$ cat src/rtl/armleocpu_regfile_mp.sv
// armleocpu_regfile_mp
//   Multi-read-port register file with a hardware clear sequencer.
//   After reset, or after an accepted clear_req, every entry is zeroed one per
//   cycle. Reads and writes are accepted only once ready is high.
//
//   State table:
//     state   | meaning
//     S_CLEAR | zeroing entry[clr_cnt] each cycle; reads/writes ignored
//     S_READY | normal operation; clear_req restarts the clear sequence
//
// Ports:
//   clk        clock, rising edge
//   rst_n      asynchronous active-low reset
//   clear_req  request to re-zero all entries (sampled in S_READY only)
//   ready      registered; high when reads/writes are accepted
//   rs_read    per-port read enable
//   rs_addr    packed read addresses, port p at [p*DEPTH_W +: DEPTH_W]
//   rs_rdata   packed registered read data, port p at [p*WIDTH +: WIDTH]
//   rd_write   write enable
//   rd_addr    write address
//   rd_wdata   write data
module armleocpu_regfile_mp #(
  parameter int unsigned WIDTH      = 32,
  parameter int unsigned DEPTH_W    = 5,
  parameter int unsigned READ_PORTS = 2,
  parameter bit          ZERO_REG   = 1'b1,
  parameter bit          BYPASS     = 1'b1
) (
  input  logic                          clk,
  input  logic                          rst_n,
  input  logic                          clear_req,
  output logic                          ready,
  input  logic [READ_PORTS-1:0]         rs_read,
  input  logic [READ_PORTS*DEPTH_W-1:0] rs_addr,
  output logic [READ_PORTS*WIDTH-1:0]   rs_rdata,
  input  logic                          rd_write,
  input  logic [DEPTH_W-1:0]            rd_addr,
  input  logic [WIDTH-1:0]              rd_wdata
);

  localparam int unsigned DEPTH = 1 << DEPTH_W;

  typedef enum logic {S_CLEAR = 1'b0, S_READY = 1'b1} state_t;

  state_t               state;
  logic [DEPTH_W-1:0]   clr_cnt;
  logic [WIDTH-1:0]     mem [DEPTH];
  logic                 wr_en;
  logic [DEPTH_W-1:0]   rs_a    [READ_PORTS];
  logic [WIDTH-1:0]     rd_next [READ_PORTS];

  // Writes to entry 0 are dropped when it is hardwired to zero.
  assign wr_en = rd_write && !(ZERO_REG && (rd_addr == '0));

  always_ff @(posedge clk or negedge rst_n) begin
    if (!rst_n) begin
      state   <= S_CLEAR;
      clr_cnt <= '0;
      ready   <= 1'b0;
    end else begin
      case (state)
        S_CLEAR: begin
          clr_cnt <= clr_cnt + 1'b1;
          if (&clr_cnt) begin
            state <= S_READY;
            ready <= 1'b1;
          end
        end
        S_READY: begin
          if (clear_req) begin
            state   <= S_CLEAR;
            clr_cnt <= '0;
            ready   <= 1'b0;
          end
        end
        default: begin
          state   <= S_CLEAR;
          clr_cnt <= '0;
          ready   <= 1'b0;
        end
      endcase
    end
  end

  // Storage has no reset; the clear sequencer zeroes it after every reset.
  always_ff @(posedge clk) begin
    if (state == S_CLEAR) begin
      mem[clr_cnt] <= '0;
    end else if (wr_en) begin
      mem[rd_addr] <= rd_wdata;
    end
  end

  // Read mux: the zero-register rule overrides the bypass path.
  always_comb begin
    for (int p = 0; p < READ_PORTS; p++) begin
      rs_a[p]    = rs_addr[p*DEPTH_W +: DEPTH_W];
      rd_next[p] = mem[rs_a[p]];
      if (BYPASS && rd_write && (rd_addr == rs_a[p])) begin
        rd_next[p] = rd_wdata;
      end
      if (ZERO_REG && (rs_a[p] == '0)) begin
        rd_next[p] = '0;
      end
    end
  end

  always_ff @(posedge clk or negedge rst_n) begin
    if (!rst_n) begin
      rs_rdata <= '0;
    end else if (state == S_READY) begin
      for (int p = 0; p < READ_PORTS; p++) begin
        if (rs_read[p]) begin
          rs_rdata[p*WIDTH +: WIDTH] <= rd_next[p];
        end
      end
    end
  end

endmodule

$ cat config.mk
export PLATFORM = ihp-sg13g2
export DESIGN_NAME = armleocpu_regfile_mp
export DESIGN_NICKNAME = d
export VERILOG_FILES = /design/src/rtl/armleocpu_regfile_mp.sv
export SDC_FILE = /design/constraint.sdc
export NUM_CORES = 1
export LEC_CHECK = 0
export ABC_AREA = 0
export ABC_CLOCK_PERIOD_IN_PS = 1600
export BUFFER_PORTS_ARGS = -buffer_cell sg13g2_buf_2
export CAP_MARGIN = 20
export CORE_ASPECT_RATIO = 0.5
export CORE_MARGIN = 20
export CORE_UTILIZATION = 45
export DETAILED_ROUTE_END_ITERATION = 7
export GPL_ROUTABILITY_DRIVEN = 0
export GPL_TIMING_DRIVEN = 0
export PLACE_DENSITY = 0.62
export SLEW_MARGIN = 10
export SYNTH_ARGS = -nofsm -noshare
export SYNTH_HDL_FRONTEND = slang
export SYNTH_SLANG_ARGS = --single-unit
$ cat constraint.sdc
create_clock -name clk -period 1.6 [get_ports clk]
set_input_delay 0.32 -clock clk [delete_from_list [all_inputs] [get_ports clk]]
set_output_delay 0.32 -clock clk [all_outputs]
set_load 0.01 [all_outputs]
==> metrics.txt, run 1 <==
# TYPE chip_impl_metric gauge
chip_impl_info{name="outcome",value="finished with violations"} 1
chip_impl_info{name="violations_in_the_final_reports",value="fanout limit, setup timing"} 1
chip_impl_metric{name="postSynthRegisterBits",unit=""} 1095
chip_impl_info{name="crit_end_category",value="register"} 1
chip_impl_metric{name="critical_path_peak_fanout",unit=""} 8
chip_impl_metric{name="drv_fanout",unit=""} 1
chip_impl_info{name="top_cells_by_area_in_the_synthesized_netlist",value="sg13g2_dfrbpq_1 49%, sg13g2_mux2_1 22%, sg13g2_mux4_1 13%"} 1
chip_impl_metric{name="area_growth_syn_to_layout",unit="%"} 26.70
chip_impl_metric{name="power_density",unit="nW/um^2"} 646.4
chip_impl_metric{name="final-setup-viol-count",unit=""} 181
chip_impl_metric{name="postPlaceCellArea",unit="sq um"} 120400
chip_impl_metric{name="drtIter0Drc",unit=""} 4363
chip_impl_metric{name="total_leakage_power",unit="nW"} 7561
chip_impl_metric{name="slew_viol_final",unit=""} 0
chip_impl_metric{name="detailedRoute.firstPassIterationCount",unit=""} 5
chip_impl_metric{name="antenna_cells_inserted",unit=""} 0
chip_impl_metric{name="grt.total_usage",unit=""} 0.1738
chip_impl_metric{name="antenna_left",unit=""} 0
chip_impl_metric{name="clock_latency_on_the_worst_skew_pair",unit="ns"} 0.44
chip_impl_metric{name="dpl.cell_count",unit=""} 5841
chip_impl_metric{name="part_of_the_cycle_the_worst_path_needs",unit=""} 1.094
chip_impl_metric{name="worst_slew_pin_slew",unit="ns"} 0.5500
chip_impl_info{name="critPathKind",value="input pin to register"} 1
chip_impl_metric{name="ioPinCount",unit=""} 118
chip_impl_metric{name="die_area",unit="sq um"} 285300
chip_impl_metric{name="critical_path_required",unit="ns"} 1.88
chip_impl_info{name="cell_with_the_most_instances_after_synthesis",value="sg13g2_mux2_1"} 1
chip_impl_metric{name="final_layout_size_suffix_gt1_frac",unit=""} 0.1915
chip_impl_metric{name="port_buffers",unit=""} 101
chip_impl_metric{name="timing.final.ws_setup",unit="ns"} -0.1503
chip_impl_metric{name="ctsLongestPathBuffers",unit=""} 4
chip_impl_info{name="setup.worst_path.start_class",value="input pin"} 1
chip_impl_metric{name="nets",unit=""} 6213
chip_impl_info{name="cts_tree",value="built"} 1
chip_impl_metric{name="final_design_area_no_fill",unit="sq um"} 137900
chip_impl_metric{name="grt_pass1_wl",unit="microns"} 508700
chip_impl_metric{name="clk_pin_slew_worst_setup_hold_paths",unit="ns"} 0.03
chip_impl_metric{name="post-dp-hpwl",unit="microns"} 319100
chip_impl_info{name="cts.root.buffer_cell",value="sg13g2_buf_16"} 1
chip_impl_metric{name="yosys_warnings",unit=""} 1
chip_impl_metric{name="max_slew_margin",unit=""} 0.7807
chip_impl_metric{name="initial_utilization",unit=""} 0.4554
chip_impl_metric{name="htree_num_levels",unit=""} 5
chip_impl_metric{name="routed-via-count",unit=""} 45452
chip_impl_metric{name="numCtsBuffers",unit=""} 186
chip_impl_info{name="worstSetupStartpoint",value="rs_addr[3]"} 1
chip_impl_metric{name="largest_net_degree_at_the_start_of_global_routing",unit=""} 17
chip_impl_metric{name="seq_area_frac_synth",unit=""} 0.4927
chip_impl_metric{name="global_route.overflow_total",unit=""} 0
chip_impl_info{name="synth_common_cells",value="1310 x sg13g2_mux2_1, 1095 x sg13g2_dfrbpq_1, 385 x sg13g2_mux4_1, 195 x sg13g2_buf_1, 187 x sg13g2_buf_2"} 1
chip_impl_metric{name="std_cell_rows",unit=""} 91
chip_impl_metric{name="well_tap_count",unit=""} 0
chip_impl_metric{name="fp.dieH",unit="microns"} 387.8
chip_impl_metric{name="worst-endpoint-arrival",unit="ns"} 2.03
chip_impl_metric{name="standard_cell_core_area",unit="sq um"} 239100
chip_impl_info{name="main_synth_ff_type",value="sg13g2_dfrbpq_1"} 1
chip_impl_metric{name="power.ir.vdd_worst",unit="mV"} 27.13
chip_impl_metric{name="synthesis.instances",unit=""} 4283
chip_impl_metric{name="max_clock_freq",unit="MHz"} 571.3
chip_impl_metric{name="fin_worst_skew",unit="ns"} 0.02031
chip_impl_info{name="classification_of_the_worst_slack_hold_path",value="input pin to register"} 1
chip_impl_metric{name="grt_pass1_vias",unit=""} 44648
chip_impl_metric{name="avgSynthCellArea",unit="sq um"} 25.42
chip_impl_metric{name="drc",unit=""} 0
chip_impl_metric{name="grt_antenna_before_repair",unit=""} 2
chip_impl_info{name="min_from",value="rd_wdata[13]"} 1
chip_impl_metric{name="drt-total-wl",unit="microns"} 398000
chip_impl_metric{name="cts_sinks",unit=""} 1095
chip_impl_metric{name="viasPerCell",unit=""} 7.369
chip_impl_metric{name="fin_crit",unit="ns"} 1.750
chip_impl_metric{name="hold_violations",unit=""} 0
chip_impl_metric{name="synthesis.area",unit="sq um"} 108900
chip_impl_metric{name="routed_wire_length_per_instance",unit="microns"} 64.53
chip_impl_metric{name="synthDistinctLibCells",unit=""} 38
chip_impl_metric{name="synth.top_cell.area_share",unit=""} 0.4927
chip_impl_info{name="yosys.area.top_type",value="sg13g2_dfrbpq_1"} 1
chip_impl_info{name="grt_setup_unrepaired",value="true"} 1
chip_impl_metric{name="worst-r2r-cell-count",unit=""} 11
chip_impl_info{name="r2r-start",value="state"} 1
chip_impl_metric{name="hold_path_depth",unit=""} 3
chip_impl_metric{name="final_instance_count_without_filler_cells",unit=""} 6168
chip_impl_metric{name="die_width",unit="microns"} 735.6
chip_impl_metric{name="cap_violations",unit=""} 0
## final timing paths
path | endpoint | slack, ns
worst max-delay path | rs_rdata[25] | -0.15
worst min-delay path | rs_rdata[13] | 0.12
worst max register to register | mem[29][4] | -0.10
worst min register to register | mem[0][6] | 0.29
max in group asynchronous | clr_cnt[2] | 0.23
min in group asynchronous | rs_rdata[44] | 0.64
## final cells by class
| cell class | instances | area, sq um |
|---|---|---|
| inverters | 38 | 215.9 |
| clock buffers | 195 | 8845 |
| clock inverters | 1 | 5.443 |
| flip-flops and latches | 1095 | 53650 |
| fillers | 11449 | 101100 |
| multi-input cells | 2610 | 47860 |
| tie cells | 1024 | 7432 |
| plain buffers | 529 | 8252 |
| repair buffers | 676 | 11690 |
## sequential cells by signal, indices dropped and copies added (netlist names)
| name | flops |
|---|---|
| mem | 1024 |
| rs_rdata | 64 |
| clr_cnt | 5 |
| ready | 1 |
| state | 1 |
## cell families after synthesis
family | Yosys count | share of synthesized area
compound gates | 424 | 0.04398
xor+xnor | 14 | 0.001867
buf+inv | 577 | 0.06868
flops | 1095 | 0.4927
mux | 1695 | 0.3531
other cells | 1 | 0.00006666
simple gates | 477 | 0.03963
## critical path: stages
cell and delay (ns):
sg13g2_buf_1 0.13, sg13g2_nor3_1 0.24, sg13g2_buf_2 0.20, sg13g2_buf_4 0.19, sg13g2_buf_4 0.18, sg13g2_buf_2 0.24, sg13g2_a21o_1 0.16, sg13g2_a221oi_1 0.05
sg13g2_a21o_1 0.19, sg13g2_o21ai_1 0.12
## cell usage in the layout, fill, tap and decap left out, types with 8 or more instances in the layout
cell / Yosys / routed
sg13g2_a21o_1: 61 / 55
sg13g2_a21oi_2: 1 / 13
sg13g2_a221oi_1: 78 / 78
sg13g2_a22oi_1: 160 / 160
sg13g2_and2_1: 42 / 40
sg13g2_and4_1: 32 / 32
sg13g2_buf_1: 195 / 245
sg13g2_buf_16: 43 / 322
sg13g2_buf_2: 187 / 361
sg13g2_buf_4: 53 / 210
sg13g2_buf_8: 61 / 248
sg13g2_dfrbpq_1: 1095 / 1093
sg13g2_dlygate4sd3_1: 0 / 14
sg13g2_inv_1: 38 / 36
sg13g2_mux2_1: 1310 / 1310
sg13g2_mux4_1: 385 / 385
sg13g2_nand2_1: 168 / 165
sg13g2_nand2b_1: 10 / 10
sg13g2_nand3_1: 110 / 110
sg13g2_nand4_1: 38 / 38
sg13g2_nor2_1: 9 / 8
sg13g2_nor2b_1: 43 / 43
sg13g2_o21ai_1: 106 / 106
sg13g2_tiehi: 1 / 1024
sg13g2_xnor2_1: 8 / 8
## power breakdown
part	internal [mW]	switching (mW)
Combinational	9.90	8.22
Clock	17.7	9.41
Sequential	42.1	1.83
## per-stage QoR
step | hold WS (ns) | util | worst slack (ns) | setup TNS (ns) | total power, mW
after detailed placement | 0.2777 | 0.5035 | -2.124 | -774.70 | 59.32
final | 0.1171 | 0.5770 | -0.1503 | -8.230 | 89.18
after CTS | 0.0003969 | 0.5638 | -0.06917 | -1.798 | 87.37
after global placement | 0.2752 | 0.4903 | -0.8116 | -204.33 | 57.87
after global routing | 0.01738 | 0.5770 | -0.1252 | -18.60 | 90.55
after floorplan | 0.2666 | - | 0.03678 | 0 | 53.26
## metal layers
layer / up-vias / GRT usage / routed length [microns]
Metal3: 2533 / 0.3249 / 201400
Metal2: 22318 / 0.3356 / 156900
Metal1: 20208 / - / -
Metal4: 393 / 0.01519 / 24920
Metal5: - / 0.01809 / 14790
## what timing repair did
| action | in CTS | in global routing |
|---|---|---|
| endpoints found under the hold margin | 21 | 0 |
| setup endpoints to repair | 1054 | 931 |
| pin swaps | 37 | 44 |
| resized for setup | 885 | 308 |
| cloned | 0 | 0 |
| hold buffers | 14 | 0 |
| setup buffers | 55 | 74 |
No activity file was read; power rests on OpenSTA's default activity.
==> run 2: changes to the inputs <==
CORE_ASPECT_RATIO = 0.8   (was 0.5)
CTS_BUF_LIST = sg13g2_buf_8   (was unset)
==> run 2 against run 1 <==
- the run still ends with fanout limit, setup timing unresolved
- clock power decreased by 38%
- clock skew rose by 0.0068 ns
- worst hold slack improved by 0.065 ns
- first-iteration DRC count fell by 8.9%
- via count down 0.90%
- final area shrank 2.0%
- non-clock buffer count is 45 higher
==> metrics.txt, run 2 (synthesized netlist as in run 1, its figures left out) <==
# TYPE chip_impl_metric gauge
chip_impl_info{name="outcome",value="finished with violations"} 1
chip_impl_info{name="violations_in_the_final_reports",value="fanout limit, setup timing"} 1
chip_impl_metric{name="worst-endpoint-arrival",unit="ns"} 2.18
chip_impl_metric{name="combPwrFrac",unit=""} 0.236
chip_impl_metric{name="ioPinCount",unit=""} 118
chip_impl_metric{name="switching_share",unit=""} 0.2264
chip_impl_metric{name="postLayoutCoreUtil",unit=""} 0.5659
chip_impl_metric{name="die_area",unit="sq um"} 283100
chip_impl_metric{name="numCtsBuffers",unit=""} 186
chip_impl_metric{name="max_slew_margin",unit=""} 0.7577
chip_impl_info{name="crit_end_category",value="register"} 1
chip_impl_metric{name="final_layout_size_suffix_gt1_frac",unit=""} 0.1952
chip_impl_metric{name="critPathBufInv",unit=""} 5
chip_impl_metric{name="worst-r2r-cell-count",unit=""} 11
chip_impl_metric{name="fin_setup_tns",unit="ns"} -5.438
chip_impl_metric{name="final_design_area_no_fill",unit="sq um"} 135200
chip_impl_metric{name="grt_pass1_vias",unit=""} 44063
chip_impl_metric{name="power.ir.vdd_worst",unit="mV"} 18.23
chip_impl_metric{name="standard_cell_core_area",unit="sq um"} 238900
chip_impl_metric{name="globalRoutemetal2Util",unit=""} 0.3416
chip_impl_metric{name="largest_net_degree_at_the_start_of_global_routing",unit=""} 17
chip_impl_info{name="critical_path_s_slowest_cell",value="sg13g2_a221oi_1"} 1
chip_impl_metric{name="global_route.usage.metal4",unit=""} 0.02055
chip_impl_metric{name="max_clock_freq",unit="MHz"} 548.1
chip_impl_info{name="cts_tree",value="built"} 1
chip_impl_metric{name="port_buffers",unit=""} 101
chip_impl_metric{name="post-dp-hpwl",unit="microns"} 310400
chip_impl_metric{name="final-setup-viol-count",unit=""} 147
chip_impl_info{name="setup.worst_path.start_class",value="input pin"} 1
chip_impl_metric{name="power_density",unit="nW/um^2"} 586.9
chip_impl_metric{name="timing.final.ws_setup",unit="ns"} -0.2245
chip_impl_metric{name="critical_path_required",unit="ns"} 1.96
chip_impl_metric{name="slew_viol_final",unit=""} 0
chip_impl_metric{name="ctsLongestPathBuffers",unit=""} 4
chip_impl_metric{name="fin_crit",unit="ns"} 1.824
chip_impl_metric{name="htree_num_levels",unit=""} 5
chip_impl_metric{name="detailedRoute.firstPassIterationCount",unit=""} 7
chip_impl_metric{name="cap_violations",unit=""} 0
chip_impl_metric{name="fin_worst_skew",unit="ns"} 0.02712
chip_impl_metric{name="fin_worst_hold_slack",unit="ns"} 0.1820
chip_impl_info{name="classification_of_the_worst_slack_hold_path",value="input pin to register"} 1
chip_impl_metric{name="drv_fanout",unit=""} 1
chip_impl_metric{name="hold_path_depth",unit=""} 3
chip_impl_info{name="cts.root.buffer_cell",value="sg13g2_buf_8"} 1
chip_impl_info{name="layout.cells.most_common_list",value="1310 x sg13g2_mux2_1, 1094 x sg13g2_dfrbpq_1, 1024 x sg13g2_tiehi"} 1
chip_impl_metric{name="p_total",unit="mW"} 79.34
chip_impl_metric{name="part_of_the_cycle_the_worst_path_needs",unit=""} 1.140
chip_impl_metric{name="routed_wire_length_per_instance",unit="microns"} 63.14
chip_impl_metric{name="final_instance_count_without_filler_cells",unit=""} 6214
chip_impl_metric{name="worst_slew_pin_slew",unit="ns"} 0.6075
chip_impl_metric{name="antenna_left",unit=""} 0
chip_impl_metric{name="clock_power_share",unit=""} 0.213
chip_impl_metric{name="global_route.overflow_total",unit=""} 0
chip_impl_metric{name="metal4_wirelength",unit="microns"} 26600
chip_impl_metric{name="clock_latency_on_the_worst_skew_pair",unit="ns"} 0.51
chip_impl_metric{name="hold_violations",unit=""} 0
chip_impl_metric{name="viasPerCell",unit=""} 7.248
chip_impl_metric{name="crit_cells",unit=""} 8
chip_impl_metric{name="dpl_worst_slack",unit="ns"} -2.145
chip_impl_metric{name="grt.total_usage",unit=""} 0.1730
chip_impl_metric{name="p_sw",unit="mW"} 17.97
chip_impl_info{name="cp_top_family",value="buffers and inverters"} 1
chip_impl_metric{name="dpl.cell_count",unit=""} 5840
chip_impl_info{name="critPathKind",value="input pin to register"} 1
chip_impl_info{name="regMostFlops",value="mem"} 1
chip_impl_info{name="grt_most_used_layer",value="Metal2"} 1
chip_impl_metric{name="drc",unit=""} 0
chip_impl_metric{name="critPathMaxStageDelay",unit="ns"} 0.42
chip_impl_metric{name="fill_cells",unit=""} 11804
chip_impl_metric{name="area_growth_syn_to_layout",unit="%"} 24.17
chip_impl_metric{name="routed-via-count",unit=""} 45041
chip_impl_metric{name="p_seq_frac",unit=""} 0.551
chip_impl_info{name="layout.cells.most_common",value="sg13g2_mux2_1"} 1
chip_impl_info{name="critical_path_cell_by_cell",value="buf_2 > buf_1 > inv_4 > buf_1 > buf_2 > nand3_1 > a221oi_1 > o21ai_1"} 1
chip_impl_metric{name="metal3RoutedLength",unit="microns"} 198900
chip_impl_metric{name="drtIter0Drc",unit=""} 3975
chip_impl_metric{name="rrSetupSlack",unit="ns"} -0.07
chip_impl_metric{name="total_leakage_power",unit="nW"} 7607
chip_impl_metric{name="die_width",unit="microns"} 589.9
chip_impl_metric{name="postPlaceCellArea",unit="sq um"} 120400
chip_impl_metric{name="grt_pass1_wl",unit="microns"} 498500
chip_impl_metric{name="critical_path_peak_fanout",unit=""} 8
chip_impl_metric{name="clk_pin_slew_worst_setup_hold_paths",unit="ns"} 0.03
chip_impl_metric{name="largest_register_ff_count",unit=""} 1024
chip_impl_metric{name="nets",unit=""} 6258
chip_impl_metric{name="std_cell_rows",unit=""} 115
chip_impl_metric{name="grt_antenna_before_repair",unit=""} 2
chip_impl_info{name="grt_setup_unrepaired",value="true"} 1
chip_impl_metric{name="metal2Wirelength",unit="microns"} 161100
chip_impl_info{name="reg_top3",value="mem (1024), rs_rdata (64), clr_cnt (5)"} 1
chip_impl_metric{name="cts_sinks",unit=""} 1095
chip_impl_metric{name="well_tap_count",unit=""} 0
chip_impl_metric{name="initial_utilization",unit=""} 0.4557
chip_impl_metric{name="drt-total-wl",unit="microns"} 392400
chip_impl_metric{name="grt.metal3_usage",unit=""} 0.3234
chip_impl_metric{name="internal_power",unit="mW"} 61.37
chip_impl_metric{name="fp.dieH",unit="microns"} 480.0
[run 2: changes by cell type in the layout (fill, tap and decap cells not counted), sizes merged]
cell,previous run,this run
buf,1386,1413
antennanp,0,1
dlygate4sd3,14,32
[run 2: cell type report]
type	instances	area [sq um]	share of cell area
clock inverter	1	5.443	0.00004026
timing repair buffer	721	12740	0.09420
tie	1024	7432	0.05497
multi-input combinational	2610	47880	0.3542
sequential	1095	53640	0.3968
clock buffer	195	4600	0.03402
antenna	1	5.443	0.00004026
inverter	38	215.9	0.001597
buffer	529	8673	0.06415
[run 2: routing by layer]
layer,part of all wire,up-vias
Metal1,-,20302
Metal2,0.41,22316
Metal3,0.51,2240
Metal4,0.068,183
Metal5,0.015,-
[run 2: final timing paths]
path | startpoint | endpoint
setup reg to reg | state | mem[15][6]
setup / recovery | rs_addr[9] | rs_rdata[47]
hold reg to reg | mem[0][5] | mem[0][5]
hold / removal | clear_req | clr_cnt[4]
max in group asynchronous | rst_n | rs_rdata[20]
min in group asynchronous | rst_n | rs_rdata[63]
[run 2: power by group through the flow]
stage	registers, mW	logic (mW)	clock network (mW)
floorplan	43.5	9.73	0
global placement	43.9	14.0	0
detailed placement	44.0	15.2	0
CTS	43.6	16.6	16.5
global route	43.9	19.3	17.6
finish	43.7	18.8	16.9
[run 2: worst min-delay path: cells and delay by family]
family                 cells  cell delay (ns)
AOI/OAI and AO/OA          1             0.04
buffers and inverters      1             0.16
and+or+nand+nor            1             0.12
[run 2: timing repair]
action / CTS / global route
resized for setup: 859 / 403
hold endpoints to repair: 52 / 3
endpoints found under the setup margin: 1002 / 968
hold buffers: 29 / 3
pin swaps: 33 / 38
setup buffers: 52 / 103
==> run 3: changes to the inputs <==
ABC_CLOCK_PERIOD_IN_PS = 1800   (was 1600)
PLACE_DENSITY = 0.59   (was 0.62)
clock period = 1.8 ns   (was 1.6 ns; I/O delays follow)
==> run 3 against run 2 <==
- the run still ends with fanout limit, setup timing unresolved
- combinational power decreased by 23%
- global-route usage about the same
- via count decreased by 3.4%
- utilization decreased by 2.9 points
- clock power decreased by 11%
- worst hold slack got worse by 0.094 ns
- final area decreased by 5.1%
- critical path depth unchanged
==> metrics.txt, run 3 (synthesized netlist as in run 1, its figures left out) <==
# TYPE chip_impl_metric gauge
chip_impl_metric{name="drt-total-wl",unit="microns"} 390000
chip_impl_metric{name="detailedRoute.firstPassIterationCount",unit=""} 5
chip_impl_info{name="classification_of_the_worst_slack_hold_path",value="input pin to register"} 1
chip_impl_metric{name="final_design_area_no_fill",unit="sq um"} 128300
chip_impl_metric{name="fp.dieH",unit="microns"} 480.0
chip_impl_metric{name="ctsLongestPathBuffers",unit=""} 4
chip_impl_metric{name="part_of_the_cycle_the_worst_path_needs",unit=""} 1.073
chip_impl_metric{name="critPathMaxStageDelay",unit="ns"} 0.33
chip_impl_metric{name="cts_sinks",unit=""} 1095
chip_impl_metric{name="critical_path_peak_fanout",unit=""} 8
chip_impl_metric{name="htree_num_levels",unit=""} 5
chip_impl_metric{name="total_leakage_power",unit="nW"} 7811
chip_impl_metric{name="area_growth_syn_to_layout",unit="%"} 17.84
chip_impl_metric{name="viasPerCell",unit=""} 7.160
chip_impl_metric{name="postPlaceCellArea",unit="sq um"} 120400
chip_impl_info{name="violations_in_the_final_reports",value="fanout limit, setup timing"} 1
chip_impl_metric{name="final-setup-viol-count",unit=""} 50
chip_impl_metric{name="nets",unit=""} 6123
chip_impl_metric{name="largest_register_ff_count",unit=""} 1024
chip_impl_metric{name="routed-via-count",unit=""} 43519
chip_impl_info{name="layout.cells.most_common_list",value="1310 x sg13g2_mux2_1, 1095 x sg13g2_dfrbpq_1, 1024 x sg13g2_tiehi"} 1
chip_impl_metric{name="well_tap_count",unit=""} 0
chip_impl_metric{name="initial_utilization",unit=""} 0.4557
chip_impl_metric{name="ioPinCount",unit=""} 118
chip_impl_metric{name="fin_crit",unit="ns"} 1.932
chip_impl_metric{name="dpl_worst_slack",unit="ns"} -2.070
chip_impl_metric{name="clk_pin_slew_worst_setup_hold_paths",unit="ns"} 0.03
chip_impl_metric{name="post-dp-hpwl",unit="microns"} 312900
chip_impl_metric{name="postLayoutCoreUtil",unit=""} 0.5370
chip_impl_info{name="cts.root.buffer_cell",value="sg13g2_buf_8"} 1
chip_impl_metric{name="worst-r2r-cell-count",unit=""} 11
chip_impl_metric{name="timing.final.ws_setup",unit="ns"} -0.1319
chip_impl_metric{name="drtIter0Drc",unit=""} 3772
chip_impl_metric{name="die_area",unit="sq um"} 283100
chip_impl_metric{name="antenna_left",unit=""} 0
chip_impl_metric{name="fin_worst_skew",unit="ns"} 0.02061
chip_impl_metric{name="die_width",unit="microns"} 589.9
chip_impl_metric{name="rrSetupSlack",unit="ns"} 0.03
chip_impl_info{name="crit_end_category",value="register"} 1
chip_impl_info{name="setup.worst_path.start_class",value="input pin"} 1
chip_impl_metric{name="power.ir.vdd_worst",unit="mV"} 8.116
chip_impl_metric{name="worst_slew_pin_slew",unit="ns"} 0.6092
chip_impl_metric{name="standard_cell_core_area",unit="sq um"} 238900
chip_impl_metric{name="antenna_cells_inserted",unit=""} 0
chip_impl_info{name="layout.cells.most_common",value="sg13g2_mux2_1"} 1
chip_impl_metric{name="grt.total_usage",unit=""} 0.1733
chip_impl_metric{name="critical_path_required",unit="ns"} 2.17
chip_impl_metric{name="power_density",unit="nW/um^2"} 532.9
chip_impl_metric{name="global_route.overflow_total",unit=""} 0
chip_impl_info{name="cts_tree",value="built"} 1
chip_impl_metric{name="routed_wire_length_per_instance",unit="microns"} 64.16
chip_impl_info{name="regMostFlops",value="mem"} 1
chip_impl_metric{name="max_slew_margin",unit=""} 0.7570
chip_impl_metric{name="final_layout_size_suffix_gt1_frac",unit=""} 0.1677
chip_impl_info{name="critPathKind",value="input pin to register"} 1
chip_impl_metric{name="grt_antenna_before_repair",unit=""} 2
chip_impl_metric{name="fin_setup_tns",unit="ns"} -2.725
chip_impl_metric{name="numCtsBuffers",unit=""} 186
chip_impl_metric{name="drc",unit=""} 0
chip_impl_metric{name="worst-endpoint-arrival",unit="ns"} 2.30
chip_impl_metric{name="clock_latency_on_the_worst_skew_pair",unit="ns"} 0.51
chip_impl_metric{name="max_clock_freq",unit="MHz"} 517.6
chip_impl_metric{name="dpl.cell_count",unit=""} 5840
chip_impl_info{name="outcome",value="finished with violations"} 1
chip_impl_info{name="grt_setup_unrepaired",value="true"} 1
chip_impl_metric{name="slew_viol_final",unit=""} 0
chip_impl_metric{name="grt_pass1_wl",unit="microns"} 497400
chip_impl_info{name="reg_top3",value="mem (1024), rs_rdata (64), clr_cnt (5)"} 1
chip_impl_info{name="critical_path_cell_by_cell",value="buf_2 > buf_1 > inv_2 > buf_1 > buf_2 > nand3_1 > a221oi_1 > o21ai_1"} 1
chip_impl_info{name="critical_path_s_slowest_cell",value="sg13g2_a221oi_1"} 1
chip_impl_metric{name="hold_violations",unit=""} 0
chip_impl_metric{name="drv_fanout",unit=""} 1
chip_impl_metric{name="final_instance_count_without_filler_cells",unit=""} 6078
chip_impl_metric{name="largest_net_degree_at_the_start_of_global_routing",unit=""} 17
chip_impl_metric{name="grt_pass1_vias",unit=""} 43566
chip_impl_metric{name="port_buffers",unit=""} 101
chip_impl_metric{name="hold_path_depth",unit=""} 3
chip_impl_metric{name="std_cell_rows",unit=""} 115
chip_impl_metric{name="cap_violations",unit=""} 0
run 3: cell count changes in the layout (fill, tap and decap cells not counted), sizes merged:
cell / delta
antennanp: -1
dlygate4sd3: -20
buf: -115
run 3: final timing paths:
kind,start,end
worst max-delay path,rs_addr[9],rs_rdata[38]
worst min-delay path,rd_wdata[30],rs_rdata[30]
worst max register to register,state,mem[2][24]
worst min register to register,mem[0][5],mem[0][5]
max in group asynchronous,rst_n,rs_rdata[49]
min in group asynchronous,rst_n,rs_rdata[50]
run 3: power breakdown:
group          internal (mW)  switching (mW)
logic                   7.55            6.96
registers               37.3            1.57
clock network           8.01            6.99
run 3: layout make-up:
class | count | area (sq um)
inverter | 38 | 210.5
sequential | 1095 | 53640
clock inverter | 1 | 5.443
buffer | 534 | 7599
fill | 12307 | 110600
timing repair buffer | 581 | 7042
tie | 1024 | 7432
clock buffer | 195 | 4600
multi-input combinational | 2610 | 47770
run 3: timing repair:
item	4_1_cts	5_1_grt
hold endpoints to repair	13	5
setup endpoints to repair	964	768
resized for setup	520	135
setup buffers	12	24
hold buffers	8	4
pin swaps	18	19
run 3: per-layer routing:
metal / GRT usage / wire length [microns] / up-vias
Metal5: 0.006318 / 4957 / -
Metal4: 0.01909 / 23170 / 116
Metal3: 0.3266 / 200100 / 1850
Metal2: 0.3417 / 161800 / 21531
Metal1: - / - / 20022
run 3: critical path: cells and delay by family:
kind            cells  cell delay, ns
buf+inv             5            1.23
compound gates      2            0.47
simple gates        1            0.21
run 3: stage by stage:
step / hold WS, ns / total power, mW
after floorplan: 0.2666 / 47.34
after global placement: 0.2752 / 51.55
after detailed placement: 0.2783 / 52.65
after CTS: 0.0008912 / 67.34
after global routing: -0.001935 / 69.68
final: 0.08795 / 68.37
